==> src/rtl/mem_arb_pkg.sv <==
// Shared types and default sizing for the two-requester memory arbiter/controller.
package mem_arb_pkg;

  localparam int unsigned DEPTH_DEF      = 4;
  localparam int unsigned DATA_WIDTH_DEF = 32;
  localparam int unsigned TIMEOUT_DEF    = 8;

  typedef enum logic [1:0] {
    IDLE    = 2'd0,
    ISSUE   = 2'd1,
    WAIT_RD = 2'd2
  } state_e;

  typedef logic req_id_t;

  // One-hot pulse vector for a requester id.
  function automatic logic [1:0] id_onehot(input req_id_t id);
    return id ? 2'b10 : 2'b01;
  endfunction

endpackage

==> src/rtl/rr_arb2.sv <==
// Two-way round-robin winner select; the pointer names the requester favoured on a tie
// and moves to the other requester whenever a grant is taken.
module rr_arb2
  import mem_arb_pkg::*;
(
  input  logic       clk,
  input  logic       rst,
  input  logic [1:0] req_i,
  input  logic       adv_i,
  output logic       win_id_c_o,
  output logic       win_vld_c_o
);

  req_id_t ptr_q, ptr_d;

  always_comb begin
    win_vld_c_o = |req_i;
    win_id_c_o  = (req_i == 2'b11) ? ptr_q : req_i[1];
    ptr_d       = ptr_q;
    if (adv_i && win_vld_c_o) begin
      ptr_d = ~win_id_c_o;
    end
  end

  always_ff @(posedge clk or posedge rst) begin
    if (rst) begin
      ptr_q <= 1'b0;
    end else begin
      ptr_q <= ptr_d;
    end
  end

endmodule

==> src/rtl/mem_arb_ctrl.sv <==
// Two-requester memory arbiter and single-port memory sequencer (IDLE -> ISSUE -> WAIT_RD).
// Define ARB_TIMEOUT_EN to bound the read wait at TIMEOUT cycles and report rerr.
module mem_arb_ctrl
  import mem_arb_pkg::*;
#(
  parameter int unsigned DEPTH      = DEPTH_DEF,
  parameter int unsigned DATA_WIDTH = DATA_WIDTH_DEF,
  parameter int unsigned TIMEOUT    = TIMEOUT_DEF
) (
  input  logic                  clk,
  input  logic                  rst,
  input  logic [1:0]            req,
  input  logic [1:0]            we,
  input  logic [DEPTH-1:0]      addr0,
  input  logic [DEPTH-1:0]      addr1,
  input  logic [DATA_WIDTH-1:0] wdata0,
  input  logic [DATA_WIDTH-1:0] wdata1,
  output logic [1:0]            gnt,
  output logic [1:0]            rvalid,
  output logic [1:0]            rerr,
  output logic [DATA_WIDTH-1:0] rdata,
  output logic                  busy,
  output logic                  mem_EN,
  output logic                  mem_wr_en,
  output logic                  mem_rd_en,
  output logic [DEPTH-1:0]      mem_add,
  output logic [DATA_WIDTH-1:0] mem_Data_in,
  input  logic                  mem_valid_out,
  input  logic [DATA_WIDTH-1:0] mem_Data_out
);

  state_e                  state_q, state_d;
  req_id_t                 owner_q, owner_d;
  logic                    we_q, we_d;
  logic [DEPTH-1:0]        addr_q, addr_d;
  logic [DATA_WIDTH-1:0]   wdata_q, wdata_d;

  logic [1:0]              gnt_q, gnt_d;
  logic [1:0]              rvalid_q, rvalid_d;
  logic [DATA_WIDTH-1:0]   rdata_q, rdata_d;
  logic                    busy_q, busy_d;
  logic                    mem_en_q, mem_en_d;
  logic                    mem_wr_q, mem_wr_d;
  logic                    mem_rd_q, mem_rd_d;
  logic [DEPTH-1:0]        mem_add_q, mem_add_d;
  logic [DATA_WIDTH-1:0]   mem_din_q, mem_din_d;

  logic                    win_id_c;
  logic                    win_vld_c;

`ifdef ARB_TIMEOUT_EN
  localparam int unsigned TO_W = (TIMEOUT > 1) ? $clog2(TIMEOUT) : 1;
  logic [1:0]              rerr_q, rerr_d;
  logic [TO_W-1:0]         to_cnt_q, to_cnt_d;
`endif

  // Pointer only advances when a grant is actually taken in IDLE.
  rr_arb2 u_rr_arb2 (
    .clk         (clk),
    .rst         (rst),
    .req_i       (req),
    .adv_i       (state_q == IDLE),
    .win_id_c_o  (win_id_c),
    .win_vld_c_o (win_vld_c)
  );

  always_comb begin
    state_d   = state_q;
    owner_d   = owner_q;
    we_d      = we_q;
    addr_d    = addr_q;
    wdata_d   = wdata_q;
    gnt_d     = 2'b00;
    rvalid_d  = 2'b00;
    rdata_d   = rdata_q;
    mem_en_d  = 1'b0;
    mem_wr_d  = 1'b0;
    mem_rd_d  = 1'b0;
    mem_add_d = mem_add_q;
    mem_din_d = mem_din_q;
`ifdef ARB_TIMEOUT_EN
    rerr_d    = 2'b00;
    to_cnt_d  = '0;
`endif

    unique case (state_q)
      IDLE: begin
        if (win_vld_c) begin
          state_d = ISSUE;
          owner_d = win_id_c;
          gnt_d   = id_onehot(win_id_c);
          we_d    = we[win_id_c];
          addr_d  = win_id_c ? addr1 : addr0;
          wdata_d = win_id_c ? wdata1 : wdata0;
        end
      end
      // The strobe registered here is the single memory-enable cycle.
      ISSUE: begin
        mem_en_d  = 1'b1;
        mem_wr_d  = we_q;
        mem_rd_d  = ~we_q;
        mem_add_d = addr_q;
        mem_din_d = wdata_q;
        state_d   = we_q ? IDLE : WAIT_RD;
      end
      WAIT_RD: begin
        if (mem_valid_out) begin
          rdata_d  = mem_Data_out;
          rvalid_d = id_onehot(owner_q);
          state_d  = IDLE;
        end
`ifdef ARB_TIMEOUT_EN
        else if (to_cnt_q == TO_W'(TIMEOUT - 1)) begin
          rerr_d  = id_onehot(owner_q);
          state_d = IDLE;
        end else begin
          to_cnt_d = to_cnt_q + TO_W'(1);
        end
`endif
      end
      default: state_d = IDLE;
    endcase

    busy_d = (state_d != IDLE);
  end

  always_ff @(posedge clk or posedge rst) begin
    if (rst) begin
      state_q   <= IDLE;
      owner_q   <= 1'b0;
      we_q      <= 1'b0;
      addr_q    <= '0;
      wdata_q   <= '0;
      gnt_q     <= 2'b00;
      rvalid_q  <= 2'b00;
      rdata_q   <= '0;
      busy_q    <= 1'b0;
      mem_en_q  <= 1'b0;
      mem_wr_q  <= 1'b0;
      mem_rd_q  <= 1'b0;
      mem_add_q <= '0;
      mem_din_q <= '0;
`ifdef ARB_TIMEOUT_EN
      rerr_q    <= 2'b00;
      to_cnt_q  <= '0;
`endif
    end else begin
      state_q   <= state_d;
      owner_q   <= owner_d;
      we_q      <= we_d;
      addr_q    <= addr_d;
      wdata_q   <= wdata_d;
      gnt_q     <= gnt_d;
      rvalid_q  <= rvalid_d;
      rdata_q   <= rdata_d;
      busy_q    <= busy_d;
      mem_en_q  <= mem_en_d;
      mem_wr_q  <= mem_wr_d;
      mem_rd_q  <= mem_rd_d;
      mem_add_q <= mem_add_d;
      mem_din_q <= mem_din_d;
`ifdef ARB_TIMEOUT_EN
      rerr_q    <= rerr_d;
      to_cnt_q  <= to_cnt_d;
`endif
    end
  end

  assign gnt         = gnt_q;
  assign rvalid      = rvalid_q;
  assign rdata       = rdata_q;
  assign busy        = busy_q;
  assign mem_EN      = mem_en_q;
  assign mem_wr_en   = mem_wr_q;
  assign mem_rd_en   = mem_rd_q;
  assign mem_add     = mem_add_q;
  assign mem_Data_in = mem_din_q;
`ifdef ARB_TIMEOUT_EN
  assign rerr        = rerr_q;
`else
  assign rerr        = 2'b00;
`endif

endmodule

==> config.mk <==
export PLATFORM = asap7
export DESIGN_NAME = mem_arb_ctrl
export DESIGN_NICKNAME = d
export VERILOG_FILES = /design/src/rtl/mem_arb_pkg.sv /design/src/rtl/rr_arb2.sv /design/src/rtl/mem_arb_ctrl.sv
export SDC_FILE = /design/constraint.sdc
export NUM_CORES = 1
export LEC_CHECK = 0
export BUFFER_PORTS_ARGS = -buffer_cell BUFx2_ASAP7_75t_R
export CELL_PAD_IN_SITES_DETAIL_PLACEMENT = 1
export CELL_PAD_IN_SITES_GLOBAL_PLACEMENT = 2
export CORE_MARGIN = 1
export CORE_UTILIZATION = 35
export CORNER = TC
export CTS_BUF_LIST = BUFx2_ASAP7_75t_R
export DETAILED_ROUTE_END_ITERATION = 7
export GPL_ROUTABILITY_DRIVEN = 0
export PLACE_DENSITY = 0.86
export SYNTH_ARGS = -nofsm -noshare
export SYNTH_HDL_FRONTEND = slang
export SYNTH_SLANG_ARGS = --single-unit
==> constraint.sdc <==
# times in ps, capacitances in fF
create_clock -name clk -period 390 [get_ports clk]
set_clock_uncertainty 15 [all_clocks]
set_input_delay 19.5 -clock clk [delete_from_list [all_inputs] [get_ports clk]]
set_output_delay 19.5 -clock clk [all_outputs]
set_load 2 [all_outputs]
==> results of run 1 <==
synth_stat cells:
library cell,count
AO222x2,37
DFFASRHQNx1,117
BUFx12f,1
NOR2x1,2
BUFx2,34
OR2x2,1
TIEHIx1,1
AND4x1,32
AO21x1,2
INVx1,154
BUFx6f,4
AND2x4,1
AOI21x1,32
AND3x1,3
OA211x2,2
OAI21x1,1
OA21x2,36
AND2x2,1
TIELOx1,1
OR3x1,38
flip-flops by register name, indices dropped and copies added, names as in the netlist:
register / flops
mem_wr_en: 1
rvalid: 2
owner_q: 1
u_rr_arb2.ptr_q: 1
state_q: 2
mem_add: 4
wdata_q: 32
mem_Data_in: 32
we_q: 1
rdata: 32
busy: 1
mem_rd_en: 1
addr_q: 4
mem_EN: 1
gnt: 2
worst max-delay path, delay by kind of cell (launching register included):
kind / cells / cell delay [ps]
AOI/OAI and AO/OA: 2 / 171
buffers and inverters: 2 / 39
and+or+nand+nor: 1 / 28
DFF: 1 / 83
per-stage QoR:
stage | hold slack [ps] | instance area [µm²] | std cells | utilization (%)
floorplan | 18.0 | 81.4 | 617 | -
detailed placement | 35.0 | 95.4 | 878 | 44.6
global route | -4.27 | 121 | 1233 | 56.6
finish | 3.65 | 121 | 1233 | 56.6
CTS | -42.0 | 111 | 1093 | 51.9
global placement | 34.7 | 95.4 | 878 | 44.6
power by group:
part | total [µW] | switching [µW] | internal (µW)
Sequential | 689 | 81.0 | 608
Combinational | 1020 | 492 | 523
Clock | 199 | 136 | 62.7
area by class of cell:
class	instances	area (µm²)
clock inverter	11	0.758
sequential	117	44.4
timing repair buffer	515	37.7
clock buffer	21	1.53
inverter	154	6.78
tie	119	5.21
fill	1673	92.9
multi-input combinational	188	21.8
tap	108	3.15
metal layers:
| metal | share of wire [%] | routed length [µm] | track usage (%) |
|---|---|---|---|
| M7 | 0 | 0 | 0 |
| M4 | 9.7 | 259 | 3.57 |
| M3 | 53 | 1430 | 20.1 |
| M6 | 0 | 0 | 0 |
| M2 | 33 | 891 | 20.8 |
| M5 | 3.6 | 96 | 3.05 |
final timing paths:
kind                                   end  slack [ps]  depth (start not counted)
hold reg to reg                   rdata[4]          41                          1
setup reg to reg               wdata_q[10]          42                          5
hold / removal                   rdata[14]           4                          6
max in group asynchronous   mem_Data_in[1]         208                          8
setup / recovery               wdata_q[10]          42                          5
min in group asynchronous  mem_Data_in[19]          24                          7
kinds of logic (layout without fill, tap and decap cells):
kind of cell           Yosys count  after routing  synth area share (%)
buffers and inverters          193            701                  13.2
flip-flops                     117            117                  58.2
AND/OR/NAND/NOR                 78             78                  9.64
AO/OA/AOI/OAI                  110            110                  18.9
other                            2            119                 0.115
==> out/metrics.cfg, run 1 <==
[pwr]
power_density_nw_per_um2 = 15700
vdd.ir_drop.worst_mv = 3.76
p_total_uw = 1900
p_leak_uw = 0.0814

[floorplanning]
fp.dieW_um = 16.8
die_h_um = 16.8
dieArea_um2 = 281
start_util_pct = 35.6
pin_count = 189
rows = 54
coreArea_um2 = 214

[setup_path]
cp-end-kind = flop
path_cells = AND2x4 -> OAI21x1 -> AO222x2 -> BUFx2 -> BUFx2
timing.critical_path.from = state_q[1]
arrival_ps = 412
critPathLaunchType = flop
required_ps = 454
crit_top_cell = BUFx2
worstPathMaxFanout = 40
worstReg2RegStart = state_q[1]
crit_type = reg -> reg
slowest_stage = OAI21x1
crit_path_max_incr_delay_ps = 88

[synthesis]
yosysWarnings = 1
yosysUniqueCellTypes = 20
synth_area_leaders = DFFASRHQNx1 58%, INVx1 8.8%, AO222x2 8.5%, AOI21x1 4.9%, OA21x2 4.8%
syn_area_um2 = 76.3
synth.avg_cell_area_um2 = 0.153
ys_seq_area_share_pct = 58.2
synth_top_area_share_pct = 58.2
synth-seq-cells = 117
netlist_instances = 500
yosys.area.top_type = DFFASRHQNx1

[worst_hold_path]
hold_path_class = in -> reg
min_from = mem_Data_out[14]

[route]
drt-pass1-iter-count = 4
drc = 0
routed_wl_mm = 2.67
drt_iter0_drc = 172
ant_nets = 0
vias_per_cell = 6.13
wl_per_cell_um = 2.17
vias = 7556

[clock_network]
cts_tree = built
cts_num_sinks = 117
clock_path_buffers = 2
cts_root_buf = BUFx2
ctsHoldBuffers = 183
numCtsBuffers = 17
post_cts_resize_count = 0
cts_max_level = 4
path_clk_slew_ps = 31
cts_setup_buffers = 0
clock_latency_ps = 80

[placement]
dp_hpwl_mm = 1.35
io_buffer_count = 186
dp_worst_setup_slack_ps = 94.6

[timing]
finalCriticalPeriod_ps = 348
max_freq_mhz = 2880
max_slew.worst_pin.slew_ps = 280
setup_violations = 0
rsz0062_at_grt = no
setup_ws_ps = 42.3
finalCritPeriodShare_pct = 89.2
slew_violations = 0
slew_headroom_pct = 12.6
hold_violations = 0
finalSetupTns_ps = 0

[global_route]
grt_max_degree = 60
grt.overflow.total = 0
grt_pass1_wl_mm = 3.49
grt_pass1_vias = 6745
grt.total_usage_pct = 9.70

[outcome]
status = finished, final reports clean

[layout]
final_nets = 1223
diodes = 0
final_common_cell = BUFx2
layout_common_cells = 530 x BUFx2, 152 x INVx1, 117 x DFFASRHQNx1, 117 x TIEHIx1, 38 x OR3x1
layout-drive-gt1-share_pct = 55.7
area_delta_synth_final_pct = 59.0

[job]
drv_cap = 0

Note: power is estimated with default switching activity, not from simulation.
==> inputs of run 2 (changes only) <==
Settings changed: GPL_TIMING_DRIVEN set to 0, RECOVER_POWER set to 50.
==> out/metrics.cfg, run 2 (same netlist as run 1, synthesis figures left out) <==
[route]
drc = 0  ; unchanged
wl_m2_um = 945  ; +6.1%
drt_iter0_drc = 167  ; -2.9%
wl_per_cell_um = 2.21  ; +1.9%
vias_per_cell = 6.08  ; -0.79%
routed_wl_mm = 2.92  ; +9.2%
ant_nets = 0  ; unchanged
vias = 8037  ; +6.4%
m3WireLength_mm = 1.59  ; +11%
dr_wl_m4_um = 300  ; +16%
drt-pass1-iter-count = 4  ; unchanged

[pwr]
power_density_nw_per_um2 = 15700  ; -0.21%
p_clk_share_pct = 10.3  ; about the same
p_int_uw = 1250  ; +4.9%
power_frac_comb_pct = 55.2  ; +1.9 points
p_switching_uw = 751  ; +6.0%
switching_share_pct = 37.5  ; +0.24 points
vdd.ir_drop.worst_mv = 3.58  ; -5.0%
p_leak_uw = 0.0906  ; +11%
pwr-share-seq_pct = 34.5  ; -1.7 points

[floorplanning]
die_h_um = 16.8  ; unchanged
pin_count = 189  ; unchanged
rows = 54  ; unchanged
fp.dieW_um = 16.8  ; unchanged
coreArea_um2 = 214  ; unchanged
start_util_pct = 35.6  ; unchanged
dieArea_um2 = 281  ; unchanged

[timing]
setup_ws_ps = 47.5  ; +5.22 ps
rsz0062_at_grt = no
finalSetupTns_ps = 0  ; unchanged
setup_violations = 0  ; unchanged
hold_violations = 0  ; unchanged
slew_headroom_pct = 44.5  ; +32 points
slew_violations = 0  ; unchanged
finalCritPeriodShare_pct = 87.8  ; -1.3 points
finalCriticalPeriod_ps = 343  ; -5.22 ps
max_slew.worst_pin.slew_ps = 178  ; -102 ps
max_freq_mhz = 2920  ; +1.5%

[global_route]
grt_pass1_wl_mm = 3.66  ; +5.0%
grt_max_degree = 38  ; -37%
grt.total_usage_pct = 10.2  ; +0.54 points
grt.overflow.total = 0  ; unchanged
grt_pass1_vias = 7149  ; +6.0%

[setup_path]
crit_type = reg -> reg
r2r-end = wdata_q[13]
required_ps = 456  ; +2 ps
critPathLaunchType = flop
worstReg2RegStart = state_q[0]
rr_worst_depth = 9  ; +4
cp-end-kind = flop
worstPathMaxFanout = 10  ; -75%
rrSetupSlack_ps = 47  ; +5 ps
arrival_ps = 408  ; -4 ps

[layout]
fin_cells = 1322  ; +7.2%
layout-drive-gt1-share_pct = 58.8  ; +3.1 points
final_nets = 1312  ; +7.3%
diodes = 0  ; unchanged
layout_common_cells = 618 x BUFx2, 154 x INVx1, 117 x DFFASRHQNx1, 117 x TIEHIx1, 38 x OR3x1
fin_area_um2 = 128  ; +5.5%
final_common_cell = BUFx2
area_delta_synth_final_pct = 67.8

[placement]
io_buffer_count = 186  ; unchanged
post_dp_cell_area_um2 = 99.2  ; +3.9%
dp.cells = 914  ; +4.1%
dp_hpwl_mm = 1.56  ; +16%
dp_worst_setup_slack_ps = 111  ; +16.4 ps

[clock_network]
cts_root_buf = BUFx2
clock_path_buffers = 2  ; unchanged
post_cts_resize_count = 0  ; unchanged
cts_tree = built
cts_setup_buffers = 0  ; unchanged
cts_max_level = 4  ; unchanged
ctsHoldBuffers = 193  ; +5.5%
numCtsBuffers = 17  ; unchanged
clock_latency_ps = 82  ; about the same
cts_num_sinks = 117  ; unchanged
path_clk_slew_ps = 37  ; +5 ps

[outcome]
status = finished, final reports clean

[worst_hold_path]
holdPathStages = 6  ; unchanged
min_to = wdata_q[16]
hold_path_class = in -> reg
min_from = wdata1[16]

[job]
drv_cap = 0  ; unchanged

-- run 2: cell types whose count changed in the layout (fill, tap and decap cells not counted), sizes merged --
cell,change
BUF,+86
INV,+3
-- run 2: power groups by stage --
| stage | combinational [µW] | clock, µW | sequential, µW |
|---|---|---|---|
| floorplan | 618 | 0 | 688 |
| global placement | 830 | 0 | 697 |
| detailed placement | 845 | 0 | 698 |
| CTS | 952 | 207 | 685 |
| global route | 1150 | 219 | 698 |
| finish | 1110 | 207 | 691 |
-- run 2: through the flow --
step                total power (µW)  hold WS (ps)  utilization, %
finish                          2000          10.9            59.8
CTS                             1840         -44.2            54.0
global placement                1530          34.6            45.8
global route                    2070          1.88            59.8
detailed placement              1540          23.6            46.3
floorplan                       1310          18.0               -
-- run 2: worst max-delay path by stage --
| stage | start | end | slack [ps] | cells past startpoint |
|---|---|---|---|---|
| 2_1_floorplan | rst | addr_q[0] | 42 | 1 |
| 3_3_place_gp | rst | wdata_q[12] | -63 | 2 |
| 3_5_place_dp | state_q[1] | mem_Data_in[14] | 111 | 5 |
| 4_1_cts | state_q[1] | mem_Data_in[16] | 101 | 5 |
| 5_1_grt | state_q[0] | wdata_q[13] | 41 | 9 |
| 6_report | state_q[0] | wdata_q[13] | 47 | 9 |
-- run 2: cell type report --
type / instances / area, µm²
clock inverters: 14 / 1.08
clock buffers: 18 / 1.31
flip-flops and latches: 117 / 44.4
multi-input cells: 188 / 21.7
inverters: 154 / 6.74
fillers: 1768 / 86.2
tie cells: 119 / 5.21
plain buffers: 39 / 3.25
repair buffers: 565 / 41.2
well taps: 108 / 3.15
-- run 2: per-layer routing --
metal	vias up	part of all wire (%)	global-route usage, %
M1	2927	-	-
M2	4396	32	20.4
M3	607	54	22.2
M4	107	10	4.28
M5	0	3.1	2.97
M6	0	0	0
M7	-	0	0
-- run 2: critical path, stage by stage, from the launching register on --
cell	delay [ps]
DFFASRHQNx1	59
BUFx2	33
AND2x2	30
OA211x2	42
BUFx2	22
BUFx2	31
AO222x2	48
BUFx2	20
BUFx2	18
BUFx2	18
